[src/rtl/alu_exec_stage.sv]
// Execute-stage ALU with a 2-entry result buffer.
// Results are queued so downstream stalls never drop in-flight ops.
module alu_exec_stage #(
  parameter int XLEN = 32
) (
  input  logic            clk,
  input  logic            rst,
  input  logic            in_valid,
  output logic            in_ready,
  input  logic [3:0]      alu_control,
  input  logic [XLEN-1:0] op_a,
  input  logic [XLEN-1:0] op_b,
  output logic            out_valid,
  input  logic            out_ready,
  output logic [XLEN-1:0] result,
  output logic            zero,
  output logic            illegal
);

  typedef struct packed {
    logic [XLEN-1:0] res;
    logic            zero;
    logic            ill;
  } ent_t;

  ent_t       fifo_q [2];
  ent_t       alu_e;
  ent_t       head;
  logic       wr_ptr;
  logic       rd_ptr;
  logic [1:0] count;
  logic       push;
  logic       pop;
  logic       slt;

  assign in_ready  = (count < 2'd2);
  assign out_valid = (count != 2'd0);
  assign push      = in_valid && in_ready;
  assign pop       = out_valid && out_ready;
  assign slt       = $signed(op_a) < $signed(op_b);

  // Decode the op code and compute the entry to enqueue.
  always_comb begin
    alu_e = '0;
    unique case (alu_control)
      4'b0000: alu_e.res = op_a & op_b;
      4'b0001: alu_e.res = op_a | op_b;
      4'b0010: alu_e.res = op_a + op_b;
      4'b0110: alu_e.res = op_a - op_b;
      4'b0111: alu_e.res = {{(XLEN-1){1'b0}}, slt};
      4'b1100: alu_e.res = ~(op_a | op_b);
      default: alu_e.ill = 1'b1;
    endcase
    alu_e.zero = !alu_e.ill && (alu_e.res == '0);
  end

  // Pointer and occupancy bookkeeping; reset wins over push/pop.
  always_ff @(posedge clk) begin
    if (rst) begin
      count  <= 2'd0;
      wr_ptr <= 1'b0;
      rd_ptr <= 1'b0;
    end else begin
      if (push) wr_ptr <= ~wr_ptr;
      if (pop)  rd_ptr <= ~rd_ptr;
      unique case ({push, pop})
        2'b10:   count <= count + 2'd1;
        2'b01:   count <= count - 2'd1;
        default: count <= count;
      endcase
    end
  end

  // Entry storage; contents are don't-care until counted valid.
  always_ff @(posedge clk) begin
    if (!rst && push) fifo_q[wr_ptr] <= alu_e;
  end

  // Head view, forced to zero when the buffer is empty.
  always_comb begin
    head = '0;
    if (out_valid) head = fifo_q[rd_ptr];
  end

  assign result  = head.res;
  assign zero    = head.zero;
  assign illegal = head.ill;

endmodule

[config.mk]
export PLATFORM = asap7
export DESIGN_NAME = alu_exec_stage
export DESIGN_NICKNAME = d
export VERILOG_FILES = /design/src/rtl/alu_exec_stage.sv
export SDC_FILE = /design/constraint.sdc
export NUM_CORES = 1
export LEC_CHECK = 0
export BUFFER_PORTS_ARGS = -buffer_cell BUFx4_ASAP7_75t_R
export CAP_MARGIN = 20
export CORE_MARGIN = 2
export CORE_UTILIZATION = 55
export CORNER = WC
export CTS_CLUSTER_DIAMETER = 50
export CTS_CLUSTER_SIZE = 40
export DETAILED_ROUTE_END_ITERATION = 10
export GPL_TIMING_DRIVEN = 0
export PLACE_DENSITY = 0.89
export SKIP_LAST_GASP = 1
export SYNTH_ARGS = -nofsm -noshare
export SYNTH_HDL_FRONTEND = slang
export SYNTH_SLANG_ARGS = --single-unit
[constraint.sdc]
# times in ps, capacitances in fF
create_clock -name clk -period 625 [get_ports clk]
set_input_delay 0 -clock clk [delete_from_list [all_inputs] [get_ports clk]]
set_output_delay 0 -clock clk [all_outputs]
set_load 3 [all_outputs]
# Word level (Yosys, flattened, before mapping)
# Memory sizes are Yosys's and may differ from the RTL's. A register that Yosys moved wholly into a read port is not among the register bits.
# Index checks and enable logic that the tools add are counted.
# totals
n_memories	1
mem_bits_rw	68
register_bits	4
output_inout_bits	36
# classes
add_sub_neg	4
n_reduce_logical	10
eq_ne	7
order_cmp	2
mux	8
bitwise	5
# memory_table
memory	depth	word_bits	read_ports	rd_ports_with_merged_regs	wr	line_no	rtl
fifo_q	2	34	1	1	1	26	ent_t fifo_q [2];
# op_table
op	count
$pmux W32 S6	1
$mux W34	1
$add A32 B32 Y32	1
$and A32 B32 Y32	1
$logic_not A32 Y1	1
$lt A32 B32 Y1	1
$not A32 Y32	1
$or A32 B32 Y32	1
$sub A32 B32 Y32	1
$eq A4 B3 Y1 const B	2
$reduce_or A6 Y1	1
$mux W1	5
$eq A4 B1 Y1 const B	1
$eq A4 B2 Y1 const B	1
$eq A4 B4 Y1 const B	1
$logic_and A1 B1 Y1	4
$logic_not A4 Y1	1
$pmux W2 S2	1
$reduce_bool A2 Y1	2
$add A2 B1 Y2 const B	1
$eq A2 B1 Y1 const B	1
$eq A2 B2 Y1 const B	1
$lt A2 B2 Y1 const B	1
$not A1 Y1	2
other kinds (2)	2

# Depth between registers and ports, before layout
# Gate-level depths: netlist of the first run.
# depth
word_depth	5
ltp_mapped	14
ltp_nobuf	13

# Least setup slack after synthesis of the first run
# No wires, ideal clock.
# synth_timing
path_kind	input-to-reg
from	input op_b[0]
to	memory fifo_q[0][1] in the netlist's numbering
arrival_time_ps	661.8
slack_ps	-64.2
path_buffers	2
path_stages	14
path_cell_list	BUFx2 AND2x2 FAx1 MAJx2 AO21x1 XNOR2x2 AOI221x1 AND5x1 AND4x1 AND5x1 AND5x1 AND5x1 AO32x1 BUFx3
# synth_between
elab_chain_cells	5
elab_cells_between_ends	9
# synth_rtl
element	line_no	rtl
start: declaration	12	input logic [XLEN-1:0] op_b,
parallel branches: the longest is 2 deep, another holds $sub A32 B32 Y32	--	
$pmux W32 S6 (*)	45	unique case (alu_control)
$logic_not A32 Y1 (*)	54	alu_e.zero = !alu_e.ill && (alu_e.res == '0);
$logic_and A1 B1 Y1 (*)	54	
end: declaration	26	
# Every way passes the cells marked *.

# Worst setup path in the final report of the first run
# layout_timing
from	input op_a[0]
to	memory fifo_q[0][1] in the netlist's numbering
# layout_between
elab_chain_cells	5
elab_cells_between_ends	9
# layout_rtl
element	line_no	rtl
start: declaration	11	input logic [XLEN-1:0] op_a,
parallel branches: the longest is 2 deep, another holds $sub A32 B32 Y32	--	
$pmux W32 S6 (*)	45	
$logic_not A32 Y1 (*)	54	
$logic_and A1 B1 Y1 (*)	54	
# Marked as above.

==> results of run 1 <==
[layout make-up]
type,count,area (um^2)
Multi-Input combinational cell,992,111
Clock buffer,13,2.07
Timing Repair Buffer,89,8.60
Buffer,126,10.3
Clock inverter,3,0.292
Sequential cell,73,21.3
Fill cell,1326,97.4
Tap cell,118,3.44
Inverter,113,4.99
[cells in the final DEF, fill, tap and decap left out, types with 38 or more instances in the layout]
cell	n
AND2x2_ASAP7_75t_R	126
AND3x1_ASAP7_75t_R	46
AO21x1_ASAP7_75t_R	108
AOI21x1_ASAP7_75t_R	44
BUFx2_ASAP7_75t_R	121
BUFx4_ASAP7_75t_R	80
DFFHQNx1_ASAP7_75t_R	73
INVx1_ASAP7_75t_R	110
MAJx2_ASAP7_75t_R	57
NAND2x1_ASAP7_75t_R	109
NOR2x1_ASAP7_75t_R	38
OA211x2_ASAP7_75t_R	66
OA21x2_ASAP7_75t_R	63
XNOR2x2_ASAP7_75t_R	47
[through the flow]
| stage | power (W) | area, um^2 | hold WS (ps) | setup TNS (ps) | cells |
|---|---|---|---|---|---|
| floorplan | 0.000415 | 147 | -8.68 | -53.7 | 1304 |
| global placement | 0.000457 | 158 | 31.8 | -320 | 1494 |
| detailed placement | 0.000462 | 158 | 32.7 | -350 | 1494 |
| CTS | 0.000555 | 161 | 0.371 | 0 | 1527 |
| global route | 0.000574 | 161 | 1.44 | 0 | 1527 |
| finish | 0.000558 | 161 | 0.506 | 0 | 1527 |
[what timing repair did]
action | CTS | global route
hold buffers | 9 | 0
gates resized for setup | 4 | 2
endpoints found under the hold margin | 6 | 0
setup buffers | 8 | 0
pin swaps | 10 | 3
setup endpoints to repair | 2 | 1
[power breakdown]
group	switching [W]	internal (W)	total, W
Clock	0.0000405	0.0000541	0.0000946
Sequential	0.0000151	0.000160	0.000175
Combinational	0.000138	0.000149	0.000288
Total	0.000193	0.000363	0.000558
[critical path, delay by kind of cell]
family	cells	cell delay (ps)
compound gates	5	233
xor+xnor	1	43
fa+ha+maj	2	93
buf+inv	3	69
simple gates	4	241
[state kept, by name, summed over array words and instances (netlist names), named ones only]
register  flops
fifo_q       68
count         2
wr_ptr        1
rd_ptr        1
[how the worst max path moves through the flow]
stage | start | end | cells past startpoint
final | op_a[0] | fifo_q[0][1] | 15
after global routing | op_a[0] | fifo_q[0][1] | 15
after detailed placement | op_a[0] | fifo_q[0][1] | 15
after floorplan | op_b[0] | fifo_q[0][1] | 14
after global placement | op_a[0] | fifo_q[0][1] | 15
after CTS | op_a[0] | fifo_q[0][1] | 15
[logic make-up after synthesis]
family | Yosys count
xor+xnor | 84
buf+inv | 239
fa+ha+maj | 59
simple gates | 441
flops | 73
compound gates | 408
[layer usage]
metal | routed length (um) | vias up | global-route usage (%)
M3 | 1810 | 1064 | 21.4
M7 | 0 | - | 0
M2 | 1250 | 6862 | 24.1
M6 | 0 | 0 | 0
M1 | - | 4796 | -
M4 | 568 | 110 | 2.85
M5 | 120 | 2 | 2.22
==> out/qor.tcl, run 1 <==
set qor(crit_path_start_kind) {input pin}
set qor(first_global_vias) 11276
set qor(placeableCoreArea_um2) 259
set qor(worst_slew_pin_slew_ps) 131
set qor(final_clock_period_utilization_by_the_worst_path_pct) 97.8
set qor(synth_top_cells_by_count) {AND2x2_ASAP7_75t_R, INVx1_ASAP7_75t_R, NAND2x1_ASAP7_75t_R, AO21x1_ASAP7_75t_R, BUFx2_ASAP7_75t_R}
set qor(antenna_left) 0
set qor(worstHoldPathCells) 5
set qor(gp_routability_congestion) 0.641
set qor(synth_area_per_cell_um2) 0.113
set qor(drt_pass1_iterations) 4
set qor(insertedDiodeCount) 0
set qor(pre_cts_ws_ps) -137
set qor(grt_start_max_net_pins) 14
set qor(worst_ep_arrival_time_ps) 683
set qor(synthesis.yosys.warnings) 1
set qor(routed-via-count) 12834
set qor(floorplan.initialDensity_pct) 56.7
set qor(timing.critical_path.slowest_stage_cell) {OR5x1_ASAP7_75t_R}
set qor(critical_path.max_fanout) 8
set qor(worst_skew_pair.late_latency_ps) 94
set qor(synth_top_cells_by_area) {DFFHQNx1_ASAP7_75t_R, AND2x2_ASAP7_75t_R, NAND2x1_ASAP7_75t_R, AO21x1_ASAP7_75t_R, OA211x2_ASAP7_75t_R}
set qor(crit_path_end_kind) {flip-flop}
set qor(share_of_the_synthesized_area_in_the_top_cell_type_pct) 14.5
set qor(postSynthCellCount) 1304
set qor(worst_ir_drop_vdd_v) 0.00275
set qor(die_width_um) 20.3
set qor(synthesis.area_um2) 147
set qor(vias_per_cell) 8.40
set qor(hold_viol) 0
set qor(clock_tree.buffer_depth) 2
set qor(per_cell_routed_wire_length_um) 2.46
set qor(tritoncts) {done}
set qor(num_io_pins) 108
set qor(grt_overflow) 0
set qor(cts.sink_count) 73
set qor(grt_setup_unrepaired) {false}
set qor(drv.max_cap_violation_count) 0
set qor(ys_dominant_reg_cell) {DFFHQNx1_ASAP7_75t_R}
set qor(grtUsageTotal_pct) 10.4
set qor(holdCritStartpoint) {op_b[10]}
set qor(layout.nets) 1478
set qor(route.detailed.drc) 0
set qor(reg2reg_slack_ps) 206
set qor(setup_viol) 0
set qor(worst_slack_ps) 13.7
set qor(route.final.wire_length_um) 3750
set qor(main_combinational_cell_family_by_area_after_synthesis) {compound AO/OA/AOI/OAI gates}
set qor(synthMostInstantiatedCell) {AND2x2_ASAP7_75t_R}
set qor(die_area_um2) 414
set qor(grt_pass1_wl_um) 5700
set qor(area_fraction_in_compound_gates_after_synthesis_pct) 33.1
set qor(reg2regPathDepth) 5
set qor(yosys.cell_types.count) 45
set qor(critical_path.reg2reg.endpoint) {fifo_q[1][1]}
set qor(crit_chain) {BUFx4f > INVx2 > AND2x2 > FAx1 > MAJx2 > OA211x2 > OR5x1 > AO21x1 > AO22x2 > XNOR2x2 > AOI221x1 > AND5x1 > AND5x1 > AO32x1 > BUFx3}
set qor(cpPeakStageDelay_ps) 75
set qor(yosys.area_share.xor_xnor_pct) 9.25
set qor(drt_iter0_drc) 408
set qor(floorplan.rows) 59
set qor(worst_hold_path.endpoint) {fifo_q[0][12]}
set qor(synth_simple_gate_area_share_pct) 27.5
set qor(total_leakage_power_nw) 1890
set qor(flip_flop_and_latch_count_after_synthesis) 73
set qor(post-route-min-period_ps) 611
set qor(clock_skew_ps) 6.60
set qor(critical_path_most_common_cell) {AND5x1_ASAP7_75t_R}
set qor(outcome) {complete, no violations}
set qor(crit_type) {in -> reg}
set qor(adder_cell_fraction_of_synth_area_pct) 5.37
set qor(max_freq_mhz) 1640
set qor(finalCoreUtilization_pct) 62.4
set qor(layout_stage_area_growth_over_the_synthesis_result_pct) 10.0
set qor(relSlewSlack_pct) 59.0
set qor(place_hpwl_um) 3020
set qor(slew_viol_final) 0
set qor(clk_root_buffer_cell) {BUFx4_ASAP7_75t_R}
set qor(port_buffers) 72
set qor(cts_buffers) 9
set qor(synthesis.nets) 1378
set qor(yosys.area.top_type) {DFFHQNx1_ASAP7_75t_R}
set qor(clk_pin_slew_worst_paths_ps) 38
set qor(pwr_density_cell_nw_per_um2) 3460
set qor(htreeDepth) 3
set qor(layout-drive-gt1-share_pct) 47.8
set qor(worst-endpoint-required_ps) 697
set qor(synthArstFlopShare_pct) 0
set qor(reg2reg_from) {count[1]}
set qor(hold_path.class) {in -> reg}
set qor(die_height_um) 20.3
set qor(yosysSeqAreaShare_pct) 14.5
Note: power is estimated with default switching activity, not from simulation.
==> run 2: changes to the inputs <==
- CORE_ASPECT_RATIO: not set -> 0.5
==> run 2 against run 1 <==
Compared with the run above:
- global-route usage rose by 0.27 points
- sequential power barely moved
- critical path depth fell by 3
- wire length rose by 4.4%
- largest power group unchanged
- critical path type unchanged
==> out/qor.tcl, run 2 (same netlist as run 1, synthesis figures left out) <==
set qor(reg2reg_slack_ps) 214
set qor(final_clock_period_utilization_by_the_worst_path_pct) 98.9
set qor(htreeDepth) 3
set qor(critical_path.max_fanout) 10
set qor(routed-via-count) 13033
set qor(floorplan.rows) 42
set qor(num_io_pins) 108
set qor(reg2reg_from) {count[1]}
set qor(grt_overflow) 0
set qor(post-route-min-period_ps) 618
set qor(cts_buffers) 9
set qor(gp_routability_congestion) 0.667
set qor(power_frac_seq_pct) 30.6
set qor(fin_total_pwr_w) 0.000578
set qor(worst_slew_pin_slew_ps) 137
set qor(grt_start_max_net_pins) 14
set qor(outcome) {complete, no violations}
set qor(clockPowerShare_pct) 19.1
set qor(clk_root_buffer_cell) {BUFx8_ASAP7_75t_R}
set qor(insertedDiodeCount) 0
set qor(timing.critical_path.slowest_stage_cell) {BUFx2_ASAP7_75t_R}
set qor(largest_register_ff_count) 68
set qor(pwr-share-comb_pct) 50.3
set qor(critical-path-top-delay-family) {buffers and inverters}
set qor(floorplan.initialDensity_pct) 56.3
set qor(first_global_vias) 11510
set qor(layout.nets) 1477
set qor(total_leakage_power_nw) 1910
set qor(endpoint_of_the_most_critical_setup_path) {fifo_q[0][1]}
set qor(switching_share_pct) 34.1
set qor(die_height_um) 15.6
set qor(power.net_switching_w) 0.000197
set qor(route.detailed.drc) 0
set qor(setup_viol) 0
set qor(drt_iter0_drc) 328
set qor(vias_per_cell) 8.74
set qor(hold_viol) 0
set qor(worst-endpoint-required_ps) 683
set qor(instances_no_fill) 1492
set qor(max_flop_register) {fifo_q}
set qor(die_area_um2) 421
set qor(placeableCoreArea_um2) 261
set qor(crit_chain) {BUFx4 > BUFx2 > BUFx2 > BUFx2 > MAJx2 > AO32x1 > AOI221x1 > AND5x1 > AND5x1 > AND5x1 > AO32x1 > BUFx3}
set qor(cpPeakStageDelay_ps) 77
set qor(cellInternalPower_w) 0.000379
set qor(clock_tree.buffer_depth) 2
set qor(dp_cells) 1460
set qor(port_buffers) 72
set qor(crit_path_end_kind) {flip-flop}
set qor(cp.buffers_inverters) 5
set qor(worst_ep_arrival_time_ps) 676
set qor(per_cell_routed_wire_length_um) 2.62
set qor(cp_launch_point) {alu_control[0]}
set qor(die_width_um) 27.1
set qor(max_freq_mhz) 1620
set qor(antenna_left) 0
set qor(slew_viol_final) 0
set qor(drv.max_cap_violation_count) 0
set qor(grt_pass1_wl_um) 5950
set qor(clk_pin_slew_worst_paths_ps) 23
set qor(worst_skew_pair.late_latency_ps) 76
set qor(drt_pass1_iterations) 4
set qor(route.final.wire_length_um) 3920
set qor(pwr_density_cell_nw_per_um2) 3590
set qor(highest_count_cells_in_the_layout_ignoring_fill_and_taps) {AND2x2_ASAP7_75t_R, BUFx2_ASAP7_75t_R, INVx1_ASAP7_75t_R}
set qor(crit_path_start_kind) {input pin}
set qor(hold_path.class) {in -> reg}
set qor(critical_path.reg2reg.endpoint) {fifo_q[1][1]}
set qor(place_hpwl_um) 3180
set qor(layout_stage_area_growth_over_the_synthesis_result_pct) 9.77
set qor(clock_skew_ps) 3.43
set qor(cts.sink_count) 73
set qor(grtUsageTotal_pct) 10.7
set qor(reg2regPathDepth) 5
set qor(biggestRegsByFlops) {fifo_q: 68 flops, count: 2 flops}
set qor(crit_type) {in -> reg}
set qor(grt_setup_unrepaired) {false}
set qor(layout_commonest_cell) {AND2x2_ASAP7_75t_R}
set qor(worst_ir_drop_vdd_v) 0.00265
set qor(tritoncts) {done}
set qor(cp_num_cells) 12
set qor(layout-drive-gt1-share_pct) 47.8
set qor(relSlewSlack_pct) 57.2
## run 2: worst min-delay path by stage
stage | startpoint | endpoint | slack (ps) | depth (start not counted)
2_1_floorplan | rst | count[1] | -9 | 1
3_3_place_gp | rst | count[1] | 31 | 2
3_5_place_dp | rst | count[1] | 32 | 2
6_report | rst | count[0] | 0.8 | 4
5_1_grt | rst | count[0] | 2 | 4
4_1_cts | rst | count[0] | 0.9 | 4
## run 2: worst min-delay path: stages
cell and delay [ps]:
BUFx2_ASAP7_75t_R 19, BUFx4_ASAP7_75t_R 34, BUFx2_ASAP7_75t_R 29, NOR2x1_ASAP7_75t_R 15
## run 2: final cells by class
| type | instances | area (um^2) |
|---|---|---|
| Tap cell | 84 | 2.45 |
| Fill cell | 1291 | 99.8 |
| Multi-Input combinational cell | 992 | 111 |
| Buffer | 125 | 10.2 |
| Inverter | 113 | 5.00 |
| Timing Repair Buffer | 89 | 8.65 |
| Clock buffer | 13 | 2.62 |
| Clock inverter | 3 | 0.292 |
| Sequential cell | 73 | 21.3 |
## run 2: repair_timing
action,CTS,global route
setup endpoints to repair,2,2
pin swaps,15,7
gates resized for setup,7,2
setup buffers,10,3
gates cloned,0,0
endpoints found under the hold margin,5,0
hold buffers,4,0
## run 2: per-layer routing
metal / global-route usage (%) / wire, um
M7: 0.135 / 5
M6: 0 / 1
M5: 3.45 / 202
M4: 2.94 / 623
M3: 21.3 / 1830
M2: 24.1 / 1250
## run 2: power groups by stage
| stage | Sequential, W | Combinational, W | Clock, W |
|---|---|---|---|
| global placement | 0.000179 | 0.000279 | 0 |
| floorplan | 0.000178 | 0.000236 | 0 |
| detailed placement | 0.000180 | 0.000284 | 0 |
| global route | 0.000178 | 0.000301 | 0.000114 |
| finish | 0.000177 | 0.000291 | 0.000110 |
| CTS | 0.000177 | 0.000287 | 0.000110 |
## run 2: through the flow
| stage | utilization [%] | area, um^2 | hold slack (ps) | TNS (ps) | setup slack (ps) |
|---|---|---|---|---|---|
| 4_1_cts | 61.7 | 161 | 0.913 | 0 | 0.00150 |
| 3_5_place_dp | 60.1 | 157 | 32.3 | -400 | -146 |
| 2_1_floorplan | - | 147 | -8.68 | -53.7 | -41.1 |
| 3_3_place_gp | 60.1 | 157 | 30.8 | -327 | -139 |
| 6_report | 61.8 | 161 | 0.771 | 0 | 6.67 |
| 5_1_grt | 61.8 | 161 | 1.66 | 0 | 0.820 |
==> run 3: changes to the inputs <==
- ABC_AREA: not set -> 1
==> run 3 against run 2 <==
Compared with the run above:
- non-clock buffer count decreased by 33
- critical path depth rose by 4
- largest power group unchanged
- largest cell class unchanged
- synthesized cell count grew 11%
==> out/qor.tcl, run 3 <==
set qor(outcome) {complete, no violations}
set qor(synthesis.yosys.warnings) 1
set qor(placeableCoreArea_um2) 261
set qor(vias_per_cell) 7.56
set qor(flip_flop_and_latch_count_after_synthesis) 73
set qor(fin_total_pwr_w) 0.000557
set qor(share_of_the_synthesized_area_in_the_top_cell_type_pct) 14.5
set qor(crit_path_end_kind) {flip-flop}
set qor(synthMostInstantiatedCell) {INVx1_ASAP7_75t_R}
set qor(clk_pin_slew_worst_paths_ps) 25
set qor(worst_ir_drop_vdd_v) 0.00186
set qor(final_cell_area_um2) 164
set qor(clock_skew_ps) 3.35
set qor(worst-endpoint-required_ps) 692
set qor(max_freq_mhz) 1720
set qor(cts_buffers) 9
set qor(die_height_um) 15.5
set qor(num_io_pins) 108
set qor(worst_skew_pair.late_latency_ps) 76
set qor(first_global_vias) 11132
set qor(slew_viol_final) 0
set qor(fillerInstances) 1392
set qor(yosysSeqAreaShare_pct) 14.5
set qor(die_area_um2) 421
set qor(crit_chain) {BUFx3 > NOR2x1 > NAND2x1 > INVx1 > BUFx2 > AOI221x1 > INVx1 > AOI21x1 > NAND2x1 > NOR2x1 > NAND2x1 > NOR2x1 > NAND2x1 > NOR2x1 > NAND2x1 > AOI21x1}
set qor(timing.critical_path.slowest_stage_cell) {BUFx2_ASAP7_75t_R}
set qor(worst_slew_pin_slew_ps) 185
set qor(cpPeakStageDelay_ps) 86
set qor(layout.nets) 1644
set qor(htreeDepth) 3
set qor(floorplan.rows) 42
set qor(pwr_density_cell_nw_per_um2) 3400
set qor(final_clock_period_utilization_by_the_worst_path_pct) 93.0
set qor(layout_stage_area_growth_over_the_synthesis_result_pct) 11.5
set qor(layout_commonest_cell) {INVx1_ASAP7_75t_R}
set qor(drv.max_cap_violation_count) 0
set qor(port_buffers) 104
set qor(synthesis.nets) 1523
set qor(grtUsageTotal_pct) 10.2
set qor(synthArstFlopShare_pct) 0
set qor(insertedDiodeCount) 0
set qor(grt_start_max_net_pins) 16
set qor(place_hpwl_um) 3090
set qor(postSynthCellCount) 1449
set qor(synth_area_per_cell_um2) 0.101
set qor(crit_type) {in -> reg}
set qor(setup_viol) 0
set qor(antenna_left) 0
set qor(worst_ep_arrival_time_ps) 649
set qor(synthesis.area_um2) 147
set qor(grt_pass1_wl_um) 5620
set qor(synth_top_cells_by_count) {INVx1_ASAP7_75t_R, NOR2x1_ASAP7_75t_R, NAND2x1_ASAP7_75t_R, AO21x1_ASAP7_75t_R, AOI21x1_ASAP7_75t_R}
set qor(highest_count_cells_in_the_layout_ignoring_fill_and_taps) {INVx1_ASAP7_75t_R, NOR2x1_ASAP7_75t_R, NAND2x1_ASAP7_75t_R}
set qor(die_width_um) 27.1
set qor(post_place_instance_area_um2) 160
set qor(max_flop_register) {fifo_q}
set qor(biggestRegsByFlops) {fifo_q: 68 flops, count: 2 flops}
set qor(post-route-min-period_ps) 582
set qor(tritoncts) {done}
set qor(route.final.wire_length_um) 3660
set qor(gp_routability_congestion) 0.647
set qor(synth_top_cells_by_area) {DFFHQNx1_ASAP7_75t_R, NOR2x1_ASAP7_75t_R, NAND2x1_ASAP7_75t_R, AOI21x1_ASAP7_75t_R, OAI21x1_ASAP7_75t_R}
set qor(worst_slack_ps) 43.5
set qor(floorplan.initialDensity_pct) 56.2
set qor(routed-via-count) 12547
set qor(pre_cts_ws_ps) -18.5
set qor(drt_pass1_iterations) 4
set qor(clk_root_buffer_cell) {BUFx8_ASAP7_75t_R}
set qor(grt_setup_unrepaired) {false}
set qor(hold_path.class) {in -> reg}
set qor(clock_tree.buffer_depth) 2
set qor(route.detailed.drc) 0
set qor(ys_dominant_reg_cell) {DFFHQNx1_ASAP7_75t_R}
set qor(grt_overflow) 0
set qor(critical_path_most_common_cell) {NAND2x1_ASAP7_75t_R}
set qor(per_cell_routed_wire_length_um) 2.20
set qor(cts.sink_count) 73
set qor(yosys.area.top_type) {DFFHQNx1_ASAP7_75t_R}
set qor(critical_path.max_fanout) 10
set qor(yosys.cell_types.count) 34
set qor(layout-drive-gt1-share_pct) 26.9
set qor(post-cts-setup-buffer-count) 0
set qor(total_leakage_power_nw) 1970
set qor(relSlewSlack_pct) 42.1
set qor(largest_register_ff_count) 68
set qor(hold_viol) 0
set qor(drt_iter0_drc) 236
set qor(crit_path_start_kind) {input pin}
[run 3: final cells by class]
cell class              instances  area [um^2]  area share, %
inverters                     242         10.7           6.53
clock buffers                  11         2.45           1.50
multi-input cells            1063          109           66.7
flip-flops and latches         73         21.3           13.0
clock inverters                 5        0.991          0.606
repair buffers                110         11.1           6.75
plain buffers                  71         5.61           3.43
well taps                      84         2.45           1.50
[run 3: path summary, 6_finish.rpt]
kind / to / slack, ps / startpoint / cells after the start
worst min register to register: fifo_q[1][10] / 97 / fifo_q[1][10] / 2
worst max register to register: fifo_q[0][12] / 227 / count[1] / 6
worst max-delay path: fifo_q[0][1] / 43 / alu_control[0] / 16
worst min-delay path: wr_ptr / 10 / in_valid / 4
[run 3: timing repair]
action                                 4_1_cts  5_1_grt
endpoints found under the hold margin        5        1
resized for setup                            0        0
hold buffers                                 5        1
[run 3: worst max-delay path: cells and delay by family]
| kind | cells | cell delay [ps] |
|---|---|---|
| simple gates | 9 | 327 |
| buf+inv | 4 | 230 |
| compound gates | 3 | 81 |
[run 3: logic make-up (layout without fill, tap and decap cells)]
kind of cell,after synthesis,count (layout),share of synthesized area [%]
AND/OR/NAND/NOR,551,551,34.7
AO/OA/AOI/OAI,468,468,34.9
buffers and inverters,313,439,11.1
flip-flops,73,73,14.5
XOR/XNOR,38,38,4.15
adder cells (fa/ha/maj),6,6,0.636
[run 3: per-stage QoR]
step	utilization [%]	TNS [ps]	cells	hold slack, ps
after floorplan	-	0	1449	-4.89
after global placement	61.2	-32.1	1637	36.1
after detailed placement	61.2	-36.8	1637	37.5
after CTS	62.7	0	1658	0.609
after global routing	62.7	0	1659	10.1
final	62.7	0	1659	10.1
[run 3: per-layer routing]
layer | GRT usage, % | vias to the layer above | wire (um)
M5 | 2.37 | 4 | 138
M2 | 23.5 | 6611 | 1270
M3 | 20.6 | 922 | 1720
M7 | 0 | - | 0
M6 | 0 | 0 | 0
M4 | 2.73 | 127 | 534
M1 | - | 4883 | -
[run 3: report_power, final]
group | switching, W | leakage (nW) | internal, W
clock | 0.0000462 | 59.7 | 0.0000682
sequential | 0.0000169 | 207 | 0.000151
combinational | 0.000151 | 1700 | 0.000122
